`src/rtl/uart_tx_arbiter_if.sv`:
```
// Bundle between word producers, the round-robin arbiter and the uart_tx load handshake.
// master = producer/uart side, slave = arbiter side.
interface uart_tx_arbiter_if #(
  parameter int unsigned N   = 4,
  parameter int unsigned IDW = 2
);
  logic [N-1:0]    req_valid;
  logic [N*16-1:0] req_data;
  logic [N-1:0]    req_ready;
  logic [3:0]      cfg_width;
  logic [1:0]      cfg_parity;
  logic            tx_req_load;
  logic            tx_ack_load;
  logic [15:0]     tx_bits;
  logic [3:0]      tx_width;
  logic [1:0]      tx_parity;
  logic            busy;
  logic [IDW-1:0]  grant;

  modport master (
    output req_valid, req_data, cfg_width, cfg_parity, tx_req_load,
    input  req_ready, tx_ack_load, tx_bits, tx_width, tx_parity, busy, grant
  );

  modport slave (
    input  req_valid, req_data, cfg_width, cfg_parity, tx_req_load,
    output req_ready, tx_ack_load, tx_bits, tx_width, tx_parity, busy, grant
  );
endinterface

```
`src/rtl/uart_tx_arbiter.sv`:
```
// Round-robin scheduler sharing one uart_tx serialiser between N word producers.
// Define UART_TX_ARBITER_PRIO0_EN to give port 0 strict priority over the rotation.
module uart_tx_arbiter #(
  parameter int unsigned N          = 4,
  parameter int unsigned IDW        = 2,
  parameter int unsigned GAP_CYCLES = 0
) (
  input logic              clock,
  input logic              reset,
  uart_tx_arbiter_if.slave bus
);

  typedef enum logic [1:0] {StIdle, StLoad, StBusy, StGap} state_e;

  state_e         state_q;
  logic [7:0]     gap_q;
  logic [N-1:0]   ready_q;
  logic           ack_q;
  logic           busy_q;
  logic [15:0]    bits_q;
  logic [3:0]     width_q;
  logic [1:0]     parity_q;
  logic [IDW-1:0] grant_q;

  logic [IDW-1:0] win;
  logic [IDW-1:0] idx;
  logic           found;
  logic           any_valid;

  assign any_valid = |bus.req_valid;

  // First valid port after the last grant, wrapping; modulo keeps N < 2**IDW in range.
  always_comb begin
    win   = grant_q;
    idx   = grant_q;
    found = 1'b0;
    for (int unsigned i = 1; i <= N; i++) begin
      idx = IDW'((32'(grant_q) + i) % N);
      if (!found && bus.req_valid[idx]) begin
        found = 1'b1;
        win   = idx;
      end
    end
`ifdef UART_TX_ARBITER_PRIO0_EN
    if (bus.req_valid[0]) begin
      win = '0;
    end
`endif
  end

  always_ff @(posedge clock or negedge reset) begin
    if (!reset) begin
      state_q  <= StIdle;
      gap_q    <= 8'd0;
      ready_q  <= '0;
      ack_q    <= 1'b0;
      busy_q   <= 1'b0;
      bits_q   <= 16'd0;
      width_q  <= 4'd8;
      parity_q <= 2'd0;
      grant_q  <= IDW'(N - 1);
    end else begin
      unique case (state_q)
        StIdle: begin
          if (bus.tx_req_load && any_valid) begin
            bits_q   <= bus.req_data[{win, 4'b0000} +: 16];
            width_q  <= (bus.cfg_width == 4'd0) ? 4'd8 : bus.cfg_width;
            parity_q <= bus.cfg_parity;
            grant_q  <= win;
            ready_q  <= {{(N - 1){1'b0}}, 1'b1} << win;
            ack_q    <= 1'b1;
            busy_q   <= 1'b1;
            state_q  <= StLoad;
          end
        end
        StLoad: begin
          ack_q   <= 1'b0;
          ready_q <= '0;
          state_q <= StBusy;
        end
        StBusy: begin
          // uart_tx raises req_load again only once the stop bit is on the line.
          if (bus.tx_req_load) begin
            if (GAP_CYCLES > 0) begin
              gap_q   <= 8'(GAP_CYCLES - 1);
              state_q <= StGap;
            end else begin
              busy_q  <= 1'b0;
              state_q <= StIdle;
            end
          end
        end
        StGap: begin
          if (gap_q == 8'd0) begin
            busy_q  <= 1'b0;
            state_q <= StIdle;
          end else begin
            gap_q <= gap_q - 8'd1;
          end
        end
        default: state_q <= StIdle;
      endcase
    end
  end

  assign bus.req_ready   = ready_q;
  assign bus.tx_ack_load = ack_q;
  assign bus.tx_bits     = bits_q;
  assign bus.tx_width    = width_q;
  assign bus.tx_parity   = parity_q;
  assign bus.busy        = busy_q;
  assign bus.grant       = grant_q;

endmodule

```
`src/flat_wrapper.sv`:
```
// flat-port wrapper written by rule: the top's interface ports become plain ports
module uart_tx_arbiter_flat 
#(
  parameter int unsigned N          = 4,
  parameter int unsigned IDW        = 2,
  parameter int unsigned GAP_CYCLES = 0
)
  (clock, reset, bus_req_valid, bus_req_data, bus_cfg_width, bus_cfg_parity, bus_tx_req_load, bus_req_ready, bus_tx_ack_load, bus_tx_bits, bus_tx_width, bus_tx_parity, bus_busy, bus_grant);
  uart_tx_arbiter_if #(.N(N), .IDW(IDW)) bus_i ();
  input logic clock;
  input logic reset;
  input wire logic [$bits(bus_i.req_valid)-1:0] bus_req_valid;
  input wire logic [$bits(bus_i.req_data)-1:0] bus_req_data;
  input wire logic [$bits(bus_i.cfg_width)-1:0] bus_cfg_width;
  input wire logic [$bits(bus_i.cfg_parity)-1:0] bus_cfg_parity;
  input wire logic [$bits(bus_i.tx_req_load)-1:0] bus_tx_req_load;
  output wire logic [$bits(bus_i.req_ready)-1:0] bus_req_ready;
  output wire logic [$bits(bus_i.tx_ack_load)-1:0] bus_tx_ack_load;
  output wire logic [$bits(bus_i.tx_bits)-1:0] bus_tx_bits;
  output wire logic [$bits(bus_i.tx_width)-1:0] bus_tx_width;
  output wire logic [$bits(bus_i.tx_parity)-1:0] bus_tx_parity;
  output wire logic [$bits(bus_i.busy)-1:0] bus_busy;
  output wire logic [$bits(bus_i.grant)-1:0] bus_grant;
  assign bus_i.req_valid = bus_req_valid;
  assign bus_i.req_data = bus_req_data;
  assign bus_i.cfg_width = bus_cfg_width;
  assign bus_i.cfg_parity = bus_cfg_parity;
  assign bus_i.tx_req_load = bus_tx_req_load;
  assign bus_req_ready = bus_i.req_ready;
  assign bus_tx_ack_load = bus_i.tx_ack_load;
  assign bus_tx_bits = bus_i.tx_bits;
  assign bus_tx_width = bus_i.tx_width;
  assign bus_tx_parity = bus_i.tx_parity;
  assign bus_busy = bus_i.busy;
  assign bus_grant = bus_i.grant;
  uart_tx_arbiter #(.N(N), .IDW(IDW), .GAP_CYCLES(GAP_CYCLES)) u_core (.clock(clock), .reset(reset), .bus(bus_i));
endmodule
```
`config.mk`:
```
export PLATFORM = asap7
export DESIGN_NAME = uart_tx_arbiter_flat
export DESIGN_NICKNAME = d
export VERILOG_FILES = /design/src/rtl/uart_tx_arbiter_if.sv /design/src/rtl/uart_tx_arbiter.sv /design/src/flat_wrapper.sv
export SDC_FILE = /design/constraint.sdc
export NUM_CORES = 1
export LEC_CHECK = 0
export BUFFER_PORTS_ARGS = -buffer_cell BUFx2_ASAP7_75t_R
export CAP_MARGIN = 20
export CORE_ASPECT_RATIO = 1.25
export CORE_MARGIN = 1.2
export CORE_UTILIZATION = 50
export CORNER = BC
export CTS_CLUSTER_DIAMETER = 40
export CTS_CLUSTER_SIZE = 40
export DETAILED_ROUTE_END_ITERATION = 10
export GPL_TIMING_DRIVEN = 0
export PLACE_DENSITY = 0.82
export SLEW_MARGIN = 30
export SYNTH_ARGS = -nofsm -noshare
export SYNTH_HDL_FRONTEND = slang
export SYNTH_SLANG_ARGS = --single-unit
```
`constraint.sdc`:
```
# times in ps, capacitances in fF
create_clock -name clock -period 270 [get_ports clock]
set_clock_uncertainty 10 [all_clocks]
set_input_delay 27 -clock clock [delete_from_list [all_inputs] [get_ports clock]]
set_output_delay 27 -clock clock [all_outputs]
set_load 3 [all_outputs]
```
# Word level (Yosys, flattened, before mapping)
# Index checks and enable logic that the tools add are counted.
# totals
out_inout_bits	30
wordCells	72
inputBits	77
regBits	40
# op_classes
magnitude_cmp	4
n_bitwise	1
n_shift	2
eq_ne	6
n_reduce_logical	18
n_mux	27
addsub	5
# op_table
operator	n
64-bit by 7-bit variable part select with 16-bit output	1
2-bit two-way mux	7
2-bit by 3-bit less-than comparator with 1-bit output, second input constant	4
1-bit two-way mux	10
1-bit binary-select mux with 2-bit select	4
8-bit logical NOT	1
4-bit two-way mux	2
2-bit one-hot mux with 4 select lines	1
4-bit one-hot mux with 2 select lines	1
8-bit by 1-bit subtractor with 8-bit output, second input constant	1
2-bit AND reduction	3
2-bit by 1-bit adder with 2-bit output, second input constant	2
2-bit adder, second input constant	2
2-bit equality test, second input constant	2
1-bit logical AND	4
4-bit logical NOT	1
2-bit by 1-bit != test with 1-bit output, second input constant	2
4-bit AND reduction	1
4-bit OR reduction	1
1-bit by 2-bit << shifter with 4-bit output, first input constant	1
1-bit logical NOT	3
1-bit one-hot mux with 3 select lines	1
3-bit AND reduction	1
3-bit nonzero test	1
other kinds (6)	6

# Depth between registers and ports, before layout
# Gate-level depths: netlist (run 1).
# logic_depth
depth_word	16
depth_mapped	7
ltp_nobuf	6

# Least setup slack after synthesis (run 1)
# Ideal clock, no wire load.
# synth_path
path_type	reg-to-reg
start	register u_core.grant_q[1], in the netlist u_core.bus.grant[1]
end	register u_core.bits_q[12], in the netlist u_core.bus.tx_bits[12]
stages_incl_launch_ff	8
slack_ps	53.1
arrival_time_ps	201.1
path_buffers	1
cell_sequence	DFFASRHQNx1 -> INVx2 -> AND3x1 -> AOI221x1 -> BUFx3 -> AND2x2 -> OA21x2 -> AO221x1
# synth_via
elab_chain_len	14
word_cells_on_any_way	26
# synth_lines
element	line_no	source
from (decl)	uart_tx_arbiter.sv:23	logic [IDW-1:0] grant_q;
from (signal assigned)	uart_tx_arbiter.sv:61	grant_q <= IDW'(N - 1);
from (signal assigned)	uart_tx_arbiter.sv:69	grant_q <= win;
2-bit by 1-bit adder with 2-bit output	uart_tx_arbiter.sv:38	idx = IDW'((32'(grant_q) + i) % N);
1-bit binary-select mux with 2-bit select	uart_tx_arbiter.sv:39	if (!found && bus.req_valid[idx]) begin
1-bit two-way mux (not written as such)	uart_tx_arbiter.sv:39	
1-bit two-way mux	uart_tx_arbiter.sv:39	
1-bit logical NOT	uart_tx_arbiter.sv:39	
1-bit logical AND	uart_tx_arbiter.sv:39	
1-bit two-way mux	uart_tx_arbiter.sv:39	
1-bit logical NOT	uart_tx_arbiter.sv:39	
1-bit logical AND	uart_tx_arbiter.sv:39	
1-bit two-way mux	uart_tx_arbiter.sv:39	
1-bit logical NOT	uart_tx_arbiter.sv:39	
1-bit logical AND	uart_tx_arbiter.sv:39	
2-bit two-way mux *	uart_tx_arbiter.sv:39	
64-bit by 7-bit variable part select with 16-bit output *	uart_tx_arbiter.sv:66	bits_q <= bus.req_data[{win, 4'b0000} +: 16];
to (signal assigned)	uart_tx_arbiter.sv:66	
to (decl)	uart_tx_arbiter.sv:20	logic [15:0] bits_q;
# Mark *: on every way between the ends. The rest lies on a longest branch, timed or not. The select of a mux whose other input is x is not followed.
# A chain may end at the register's enable or synchronous reset.

# Worst setup path in the final report (run 1)
# layout_path
start	register u_core.grant_q[1], in the netlist u_core.bus.grant[1]
end	register u_core.bits_q[2], in the netlist u_core.bus.tx_bits[2]
# The elaborated chain is that of the path after synthesis.

==> impl_metrics.csv, run 1 <==
group,metric,value,unit
run_status,status,"completed",
timing,totalNegativeSetupSlack,0,ps
die,fp.dieH,11.7,um
die,placementRows,33,
layout,num-fill-cells,368,
power_and_ir_drop,p_leak,24.0,nW
synthesis,synth_top_area_share,43.9,%
route,drt-total-wl,820,um
timing,fmaxAchievable,4170,MHz
cts,numCtsBuffers,5,
layout,syn2layout_area_growth,36.7,%
cts,root_buffer,"BUFx2",
timing,min_period,240,ps
worst_setup_path,cp-start-kind,"flop",
worst_hold_path,hp-class,"input pin to flop",
layout,final_area,47.2,sq um
timing,period_share,88.7,%
timing,slew_violations,0,
worst_setup_path,crit_path_max_fanout,10,
route,viasPerCell,5.94,
route,first_pass_iters,4,
cts,clk_latency,40,ps
route,wl_per_cell,1.70,um
placement,numPortBuffers,106,
run,maxCapViolCount,0,
global_route,grt_max_degree,41,
worst_setup_path,crit_path_top_delay_cell,"DFFASRHQNx1",
synthesis,yosysTopAreaCell,"DFFASRHQNx1",
route,wl_m3,378,um
synthesis,synth_area_leaders,"DFFASRHQNx1 44%, AND2x2 14%, AO21x1 7.6%, AO221x1 6.8%, OA21x2 5.9%",
cts,htree_levels,2,
worst_setup_path,path_depth,6,
die,start_util,52.8,%
timing,tightest_slew,140,ps
layout,nets,492,
synthesis,yosysUniqueCellTypes,28,
synthesis,yosys_warnings,1,
placement,placedCellCount,466,
placement,dpl_cell_area,45.9,sq um
cts,cts_tree,"built",
layout,diodes,0,
worst_setup_path,ff2ff_setup_slack,30,ps
worst_setup_path,cp_common_cell,"AO21x1",
route,wl_m4,93,um
power_and_ir_drop,p_per_area,24800,nW/um^2
placement,gp_congestion,0.566,
cts,cts_buffer_depth,2,
cts,cts.clk_slew.worst_paths,26,ps
layout,drive_above_1_share,53.1,%
route,drt_drc_violations_left,0,
route,top_layer,"M5",
timing,setup_viol,0,
worst_setup_path,path_cells,"AO21x1, OA211x2, AO21x1, NOR2x1, BUFx2, AO221x1",
die,dieArea,115,sq um
layout,stdcell_count,482,
route,wl_m2,269,um
cts,cts.sink_count,40,
worst_setup_path,path_buf_inv,1,
synthesis,yosysSeqAreaShare,43.9,%
die,design.core.area,65.4,sq um
synthesis,ys_ff_latch,40,
worst_setup_path,arrival,256,ps
synthesis,syn-cell-area,34.5,sq um
route,drt_iter0_drc,64,
global_route,grt_pass1_vias,2876,
worst_hold_path,min_delay_path_depth,3,
worst_setup_path,crit_family,"compound AO/OA/AOI/OAI gates",
worst_setup_path,critical_path.max_stage_delay,61,ps
placement,dp_slack,38.3,ps
timing,max_slew_margin,56.4,%
global_route,grt.overflow.total,0,
worst_setup_path,worstRegToRegCells,6,
worst_setup_path,end_kind,"flop",
power_and_ir_drop,finalPower,1.17,mW
timing,hold_viol_final,0,
route,antenna_left,0,
global_route,grt_util_all_layers,8.89,%
route,vias,2864,
die,chipWidth,9.83,um
synthesis,synth.most_common_cell,"AND2x2",
synthesis,ys_dominant_reg_cell,"DFFASRHQNx1",
worst_setup_path,critPathKind,"flop to flop",
placement,place_hpwl,646,um
synthesis,async_flop_share,100,%
synthesis,synth_commonest_cells,"57 x AND2x2, 40 x DFFASRHQNx1, 36 x INVx1, 30 x AO21x1, 20 x OA21x2",
synthesis,netlist_instances,255,
worst_setup_path,required,286,ps
timing,rsz0062_at_grt,"no",
timing,timing.final.ws_setup,30.4,ps
synthesis,syn_area_per_cell,0.135,sq um
power_and_ir_drop,vdd_drop_max,0.00698,V
die,boundaryPins,107,
global_route,grt_pass1_wl,1.32,mm
==> report_power, final <==
group          internal [mW]  total (mW)  switching (mW)  leakage, nW
Sequential             0.315       0.350          0.0356         4.42
Clock                 0.0568       0.131          0.0737        0.538
Combinational          0.337       0.689           0.352         19.0
Total                  0.708        1.17           0.462         24.0
==> flip-flops by register name (all words and copies together) (netlist names) <==
signal,cells
u_core.state_q,2
u_core.bus.tx_ack_load,1
u_core.gap_q,8
u_core.bus.tx_width,4
u_core.bus.tx_parity,2
u_core.bus.req_ready,4
u_core.bus.tx_bits,16
u_core.bus.grant,2
u_core.bus.busy,1
==> cell type report <==
cell class,instances,area (sq um),area share (%)
Timing Repair Buffer,114,8.31,17.6
Clock inverter,1,0.0729,0.154
Sequential cell,40,15.2,32.1
Tie cell,40,1.75,3.71
Clock buffer,7,0.671,1.42
Buffer,13,1.01,2.13
Multi-Input combinational cell,163,16.6,35.2
Inverter,38,1.71,3.61
Tap cell,66,1.92,4.08
==> worst register-to-register path, stage delays in order (launching register included) <==
cell	delay, ps
DFFASRHQNx1	61
AO21x1	23
OA211x2	27
AO21x1	23
NOR2x1	29
BUFx2	31
AO221x1	24
==> through the flow <==
step	utilization [%]	hold WS [ps]
final	72.1	3.36
after global routing	72.1	1.09
after CTS	71.9	0.428
after detailed placement	70.1	29.6
after global placement	70.1	29.3
after floorplan	-	-8.79
==> metal layers <==
metal  vias up  track usage, %
M7           -               0
M6           0               0
M5           0            4.99
M4          62            4.07
M3         200            17.6
M2        1466            17.2
M1        1136               -
==> layout by cell type, fill, tap and decap left out <==
master	instances
AND3x1	9
XNOR2x2	4
AO221x1	16
OAI21x1	1
OA211x2	1
AND4x1	2
INVx3	2
OR3x1	1
OR4x1	1
AO221x2	1
AOI21x1	2
AO32x1	2
TIEHIx1	40
BUFx12	1
INVx2	1
AND2x2	57
NAND2x1	3
AND5x1	1
DFFASRHQNx1	40
NAND3x1	2
AOI221x1	1
AO21x1	30
XOR2x2	1
BUFx2	129
AO22x1	4
NOR2x1	4
BUFx3	4
OA21x2	20
INVx1	36
==> path summary, 6_finish.rpt <==
path,from,to
max,u_core.bus.grant[1]$_DFFE_PN1P_,u_core.bus.tx_bits[2]$_DFFE_PN0P_
min,bus_req_data[31],u_core.bus.tx_bits[15]$_DFFE_PN0P_
max reg2reg,u_core.bus.grant[1]$_DFFE_PN1P_,u_core.bus.tx_bits[2]$_DFFE_PN0P_
min reg2reg,u_core.bus.tx_width[3]$_DFFE_PN1P_,u_core.bus.tx_width[3]$_DFFE_PN1P_
max in group asynchronous,reset,u_core.bus.grant[0]$_DFFE_PN1P_
min in group asynchronous,reset,u_core.bus.tx_bits[11]$_DFFE_PN0P_
==> kinds of logic after synthesis <==
group,count (synthesis),share of synthesized area (%)
other cells,1,0.127
simple gates,80,20.9
buf+inv,51,7.85
compound gates,78,24.9
flops,40,43.9
xor+xnor,5,2.32
==> what timing repair did <==
action / 4_1_cts / 5_1_grt
hold endpoints to repair: 6 / 2
setup buffers: 0 / 0
gates resized for setup: 0 / 0
hold buffers: 6 / 2
(Power assumes the default switching activity.)
==> run 2: changes to the inputs <==
Settings changed: BUFFER_PORTS_ARGS -buffer_cell BUFx2_ASAP7_75t_R to not set, CORE_UTILIZATION 50 to 63, DONT_BUFFER_PORTS set to 1, PLACE_DENSITY 0.82 to 0.81.
==> run 2 against run 1 <==
- die area decreased by 16%
- global-route usage increased by 0.89 points
- core utilization rose by 5.2 points
- largest cell class unchanged
- largest power group unchanged
- highest routed layer unchanged
==> impl_metrics.csv, run 2 (synthesis gave the netlist of run 1 again) <==
group,metric,value,unit
worst_hold_path,hold_start,"bus_cfg_width[3]",
route,drt_drc_violations_left,0,
route,wl_m3,352,um
global_route,grt_max_degree,41,
run_status,status,"completed",
die,chipWidth,9.02,um
cts,cts.clk_slew.worst_paths,27,ps
cts,numCtsBuffers,5,
layout,num-fill-cells,267,
route,top_layer,"M5",
layout,nets,408,
route,drt-total-wl,762,um
route,vias,2563,
cts,root_buffer,"BUFx2",
worst_setup_path,critical_path.max_stage_delay,60,ps
placement,numPortBuffers,0,
timing,min_period,245,ps
worst_setup_path,required,296,ps
worst_setup_path,rr_startpoint,"u_core.bus.grant[1]$_DFFE_PN1P_",
route,wl_per_cell,1.94,um
cts,htree_levels,2,
power_and_ir_drop,vdd_drop_max,0.00574,V
route,wl_m4,107,um
route,antenna_left,0,
route,drt_iter0_drc,53,
die,dieArea,96.3,sq um
die,placementRows,30,
die,design.core.area,52.9,sq um
global_route,grt_pass1_wl,1.18,mm
timing,hold_viol_final,0,
worst_setup_path,end_kind,"flop",
layout,syn2layout_area_growth,18.6,%
layout,drive_above_1_share,41.3,%
worst_setup_path,arrival,271,ps
timing,slew_violations,0,
global_route,grt_pass1_vias,2510,
cts,cts_tree,"built",
power_and_ir_drop,p_leak,20.4,nW
worst_setup_path,crit_path_top_delay_cell,"DFFASRHQNx1",
worst_setup_path,path_cells,"INVx2, AND3x1, AOI221x1, BUFx3, AND2x2, AO21x1, AO221x1",
die,fp.dieH,10.7,um
timing,totalNegativeSetupSlack,0,ps
route,first_pass_iters,4,
cts,cts_buffer_depth,2,
worst_setup_path,critPathKind,"flop to flop",
layout,final_cell_mix,"57 x AND2x2, 44 x BUFx2, 40 x DFFASRHQNx1, 40 x TIEHIx1, 36 x INVx1",
die,start_util,65.2,%
placement,gp_congestion,0.535,
cts,cts_setup_buffers,0,
worst_setup_path,crit_path_max_fanout,10,
timing,whs,1.78,ps
timing,setup_viol,0,
worst_setup_path,startpoint,"u_core.bus.grant[1]$_DFFE_PN1P_",
route,viasPerCell,6.54,
worst_hold_path,hp-class,"input pin to flop",
cts,cts.sink_count,40,
cts,clk_latency,40,ps
layout,final_common_cell,"AND2x2",
timing,tightest_slew,144,ps
worst_setup_path,cp-start-kind,"flop",
global_route,grt.overflow.total,0,
layout,diodes,0,
die,boundaryPins,107,
timing,period_share,90.9,%
power_and_ir_drop,p_per_area,26200,nW/um^2
global_route,grt_util_all_layers,9.78,%
run,maxCapViolCount,0,
timing,max_slew_margin,54.9,%
timing,rsz0062_at_grt,"no",
placement,place_hpwl,581,um
layout,largest_register_ffs,16,
worst_setup_path,crit_family,"compound AO/OA/AOI/OAI gates",
worst_setup_path,path_buf_inv,2,
timing,fmaxAchievable,4080,MHz
route,wl_m2,225,um
[run 2: cell count changes in the layout (fill, tap and decap cells not counted)]
cell	previous run	this run
BUFx2	129	44
BUFx8	0	2
BUFx12	1	0
[run 2: layout make-up]
cell class,count,area (sq um),share of cell area (%)
clock buffer,7,0.714,1.74
multi-input combinational,163,16.6,40.5
timing repair buffer,30,2.19,5.34
clock inverter,1,0.0729,0.178
tap,60,1.75,4.27
tie,40,1.75,4.27
buffer,13,1.01,2.46
inverter,38,1.71,4.17
sequential,40,15.2,37.0
[run 2: final timing paths]
check                                                           to  cells past startpoint  slack, ps
worst max-delay path             u_core.bus.tx_bits[1]$_DFFE_PN0P_                      7         25
worst min-delay path            u_core.bus.tx_width[3]$_DFFE_PN1P_                      4          2
worst max register to register   u_core.bus.tx_bits[1]$_DFFE_PN0P_                      7         25
worst min register to register  u_core.bus.tx_width[3]$_DFFE_PN1P_                      1         32
max in group asynchronous          u_core.bus.grant[1]$_DFFE_PN1P_                      2        178
min in group asynchronous              u_core.gap_q[3]$_DFFE_PN0P_                      2          2
[run 2: what timing repair did]
| action | CTS | global route |
|---|---|---|
| hold endpoints to repair | 64 | 3 |
| gates resized for setup | 0 | 0 |
| hold buffers | 27 | 3 |
[run 2: metrics by stage]
step                      cell area, sq um  std cells  total power [mW]  worst slack [ps]  utilization (%)
final                                 41.0        392              1.07              24.6             77.4
after global routing                  41.0        392              1.11              18.2             77.4
after CTS                             40.7        389              1.07              27.8             77.0
after detailed placement              38.0        354             0.929              31.7             71.8
after global placement                38.0        354             0.923              32.6             71.8
after floorplan                       36.2        294             0.870              53.1                -
[run 2: worst min-delay path, cell delays in order]
cell,delay [ps]
BUFx2,11
INVx1,5
AND3x1,16
AOI21x1,6
[run 2: metal layers]
layer	global-route usage (%)	vias to the layer above
M7	0	-
M6	0	0
M1	-	968
M3	19.2	224
M5	5.48	0
M4	4.80	64
M2	18.8	1307
[run 2: power breakdown]
part / internal, mW / switching (mW) / leakage, nW
Combinational: 0.260 / 0.326 / 15.4
Clock: 0.0604 / 0.0733 / 0.571
Sequential: 0.315 / 0.0370 / 4.42
Total: 0.635 / 0.437 / 20.4
==> run 3: changes to the inputs <==
Settings changed: ABC_AREA set to 1, CORE_UTILIZATION 63 to 64, HOLD_SLACK_MARGIN set to 3.0, PLACE_DENSITY 0.81 to 0.82.
==> run 3 against run 2 <==
- maximum frequency down 14%
- setup slack worse by 40 ps
- final area up 50%
- the flow now finishes with violations (setup timing)
==> impl_metrics.csv, run 3 <==
group,metric,value,unit
synthesis,yosysSeqAreaShare,33.0,%
route,wl_m3,799,um
timing,hold_viol_final,0,
synthesis,ys_ff_latch,40,
die,boundaryPins,107,
placement,gp_congestion,0.554,
cts,cts.sink_count,40,
route,drt-total-wl,1.51,mm
worst_setup_path,required,289,ps
synthesis,syn-cell-area,46.0,sq um
route,vias,4378,
timing,totalNegativeSetupSlack,-179,ps
layout,final_common_cell,"BUFx2",
die,design.core.area,68.9,sq um
timing,timing.final.ws_setup,-15.7,ps
synthesis,synth_top_area_share,33.0,%
timing,period_share,106,%
placement,dp_slack,-8.84,ps
power_and_ir_drop,p_leak,32.0,nW
die,placementRows,34,
synthesis,netlist_instances,372,
layout,diodes,0,
run_status,violations,"setup timing",
worst_setup_path,cp_common_cell,"AOI21x1",
route,first_pass_iters,4,
layout,syn2layout_area_growth,34.0,%
route,drt_iter0_drc,88,
timing,min_period,286,ps
synthesis,syn_area_per_cell,0.124,sq um
worst_setup_path,critPathKind,"flop to flop",
layout,final_cell_mix,"145 x BUFx2, 65 x INVx1, 52 x AOI21x1, 48 x NOR2x1",
die,start_util,66.7,%
worst_setup_path,crit_family,"buffers and inverters",
die,dieArea,118,sq um
worst_setup_path,arrival,304,ps
cts,root_buffer,"BUFx2",
cts,htree_levels,2,
route,wl_m2,383,um
layout,num-fill-cells,214,
timing,tightest_slew,142,ps
global_route,grt.overflow.total,0,
timing,setup_viol,17,
timing,slew_violations,0,
synthesis,yosysTopAreaCell,"DFFASRHQNx1",
layout,final_util,89.4,%
route,wl_per_cell,2.39,um
placement,numPortBuffers,0,
worst_setup_path,crit_path_max_fanout,10,
placement,place_hpwl,756,um
cts,numCtsBuffers,5,
synthesis,synth_area_leaders,"DFFASRHQNx1 33%, AOI21x1 13%, NOR2x1 9.1%, OAI21x1 7.1%, NAND2x1 6.9%",
worst_setup_path,end_kind,"flop",
global_route,grt_pass1_vias,3820,
synthesis,async_flop_share,100,%
worst_setup_path,path_cells,"BUFx12, BUFx3, AOI21x1, NAND2x1, NAND2x1, NOR2x1, OAI21x1, BUFx6f, BUFx3, AOI21x1, NOR2x1, AOI21x1, AOI21x1",
layout,largest_register_ffs,16,
global_route,grt_max_degree,41,
die,chipWidth,9.98,um
global_route,grt_pass1_wl,1.93,mm
worst_setup_path,path_buf_inv,4,
power_and_ir_drop,p_per_area,38500,nW/um^2
die,fp.dieH,11.9,um
route,antenna_left,0,
run,maxCapViolCount,0,
power_and_ir_drop,finalPower,2.37,mW
synthesis,yosys_warnings,1,
worst_setup_path,crit_path_top_delay_cell,"DFFASRHQNx1",
synthesis,synth.most_common_cell,"INVx1",
synthesis,ys_dominant_reg_cell,"DFFASRHQNx1",
run_status,status,"finished with violations",
route,drt_drc_violations_left,0,
timing,max_slew_margin,55.7,%
global_route,grt_util_all_layers,12.9,%
cts,clk_latency,42,ps
power_and_ir_drop,vdd_drop_max,0.0155,V
timing,rsz0062_at_grt,"yes",
worst_setup_path,cp-start-kind,"flop",
route,viasPerCell,6.91,
cts,cts.clk_slew.worst_paths,32,ps
worst_setup_path,ff2ff_setup_slack,-16,ps
layout,drive_above_1_share,38.0,%
layout,nets,642,
cts,cts_buffer_depth,2,
route,wl_m4,233,um
worst_setup_path,critical_path.max_stage_delay,64,ps
timing,fmaxAchievable,3500,MHz
synthesis,synth_commonest_cells,"65 x INVx1, 52 x AOI21x1, 48 x NOR2x1, 40 x DFFASRHQNx1, 36 x NAND2x1",
synthesis,yosysUniqueCellTypes,28,
cts,cts_tree,"built",
worst_hold_path,hp-class,"input pin to flop",
==> run 3: logic make-up (layout without fill, tap and decap cells) <==
logic type,Yosys count,count (layout),synth area share (%)
flops,40,40,33.0
compound gates,100,100,24.6
simple gates,136,136,28.9
buf+inv,89,244,11.3
other cells,1,40,0.0952
xor+xnor,6,6,2.09
==> run 3: final timing paths <==
path / from / end / cells after the start
worst min-delay path: bus_req_data[2] / u_core.bus.tx_bits[2]$_DFFE_PN0P_ / 5
worst max register to register: u_core.bus.grant[0]$_DFFE_PN1P_ / u_core.bus.tx_bits[4]$_DFFE_PN0P_ / 13
min in group asynchronous: reset / u_core.bus.tx_bits[7]$_DFFE_PN0P_ / 2
worst max-delay path: u_core.bus.grant[0]$_DFFE_PN1P_ / u_core.bus.tx_bits[4]$_DFFE_PN0P_ / 13
max in group asynchronous: reset / u_core.bus.tx_width[3]$_DFFE_PN1P_ / 2
worst min register to register: u_core.gap_q[2]$_DFFE_PN0P_ / u_core.gap_q[2]$_DFFE_PN0P_ / 1
==> run 3: per-layer routing <==
layer	vias to the layer above	share of wire, %	track usage, %
M7	-	0	0
M6	0	0	0
M5	0	6.5	4.33
M4	112	15	4.82
M3	544	53	28.3
M2	2218	25	25.1
M1	1504	-	-
==> run 3: worst min-delay path, stage by stage <==
cell and delay [ps]:
BUFx2 11, AOI21x1 7, NOR2x1 8, AOI21x1 9, AOI21x1 8
==> run 3: cell type report <==
cell class	count	area, sq um	area share [%]
Multi-Input combinational cell	242	25.5	41.5
Sequential cell	40	15.2	24.6
Timing Repair Buffer	147	11.0	17.9
Inverter	68	3.05	4.95
Buffer	21	2.46	4.00
Tap cell	68	1.98	3.22
Tie cell	40	1.75	2.84
Clock buffer	5	0.365	0.592
Clock inverter	3	0.262	0.426
==> run 3: per-stage QoR <==
| step | cells | instance area, sq um | hold WS, ps |
|---|---|---|---|
| 2_1_floorplan | 411 | 47.7 | -8.79 |
| 3_3_place_gp | 479 | 49.6 | 0.897 |
| 3_5_place_dp | 479 | 49.6 | 0.837 |
| 4_1_cts | 600 | 58.8 | -7.52 |
| 5_1_grt | 634 | 61.6 | 1.62 |
| 6_report | 634 | 61.6 | 2.06 |
==> run 3: repair_timing <==
item,4_1_cts,5_1_grt
setup buffers,10,2
gates resized for setup,9,5
hold endpoints to repair,64,15
setup endpoints to repair,17,19
cloned,2,0
hold buffers,101,32
pin swaps,10,18
==> run 3: where the power goes <==
group	internal [mW]	switching (mW)	leakage (nW)
Combinational	0.711	1.16	27.1
Sequential	0.323	0.0573	4.50
Clock	0.0336	0.0875	0.413
Total	1.07	1.30	32.0
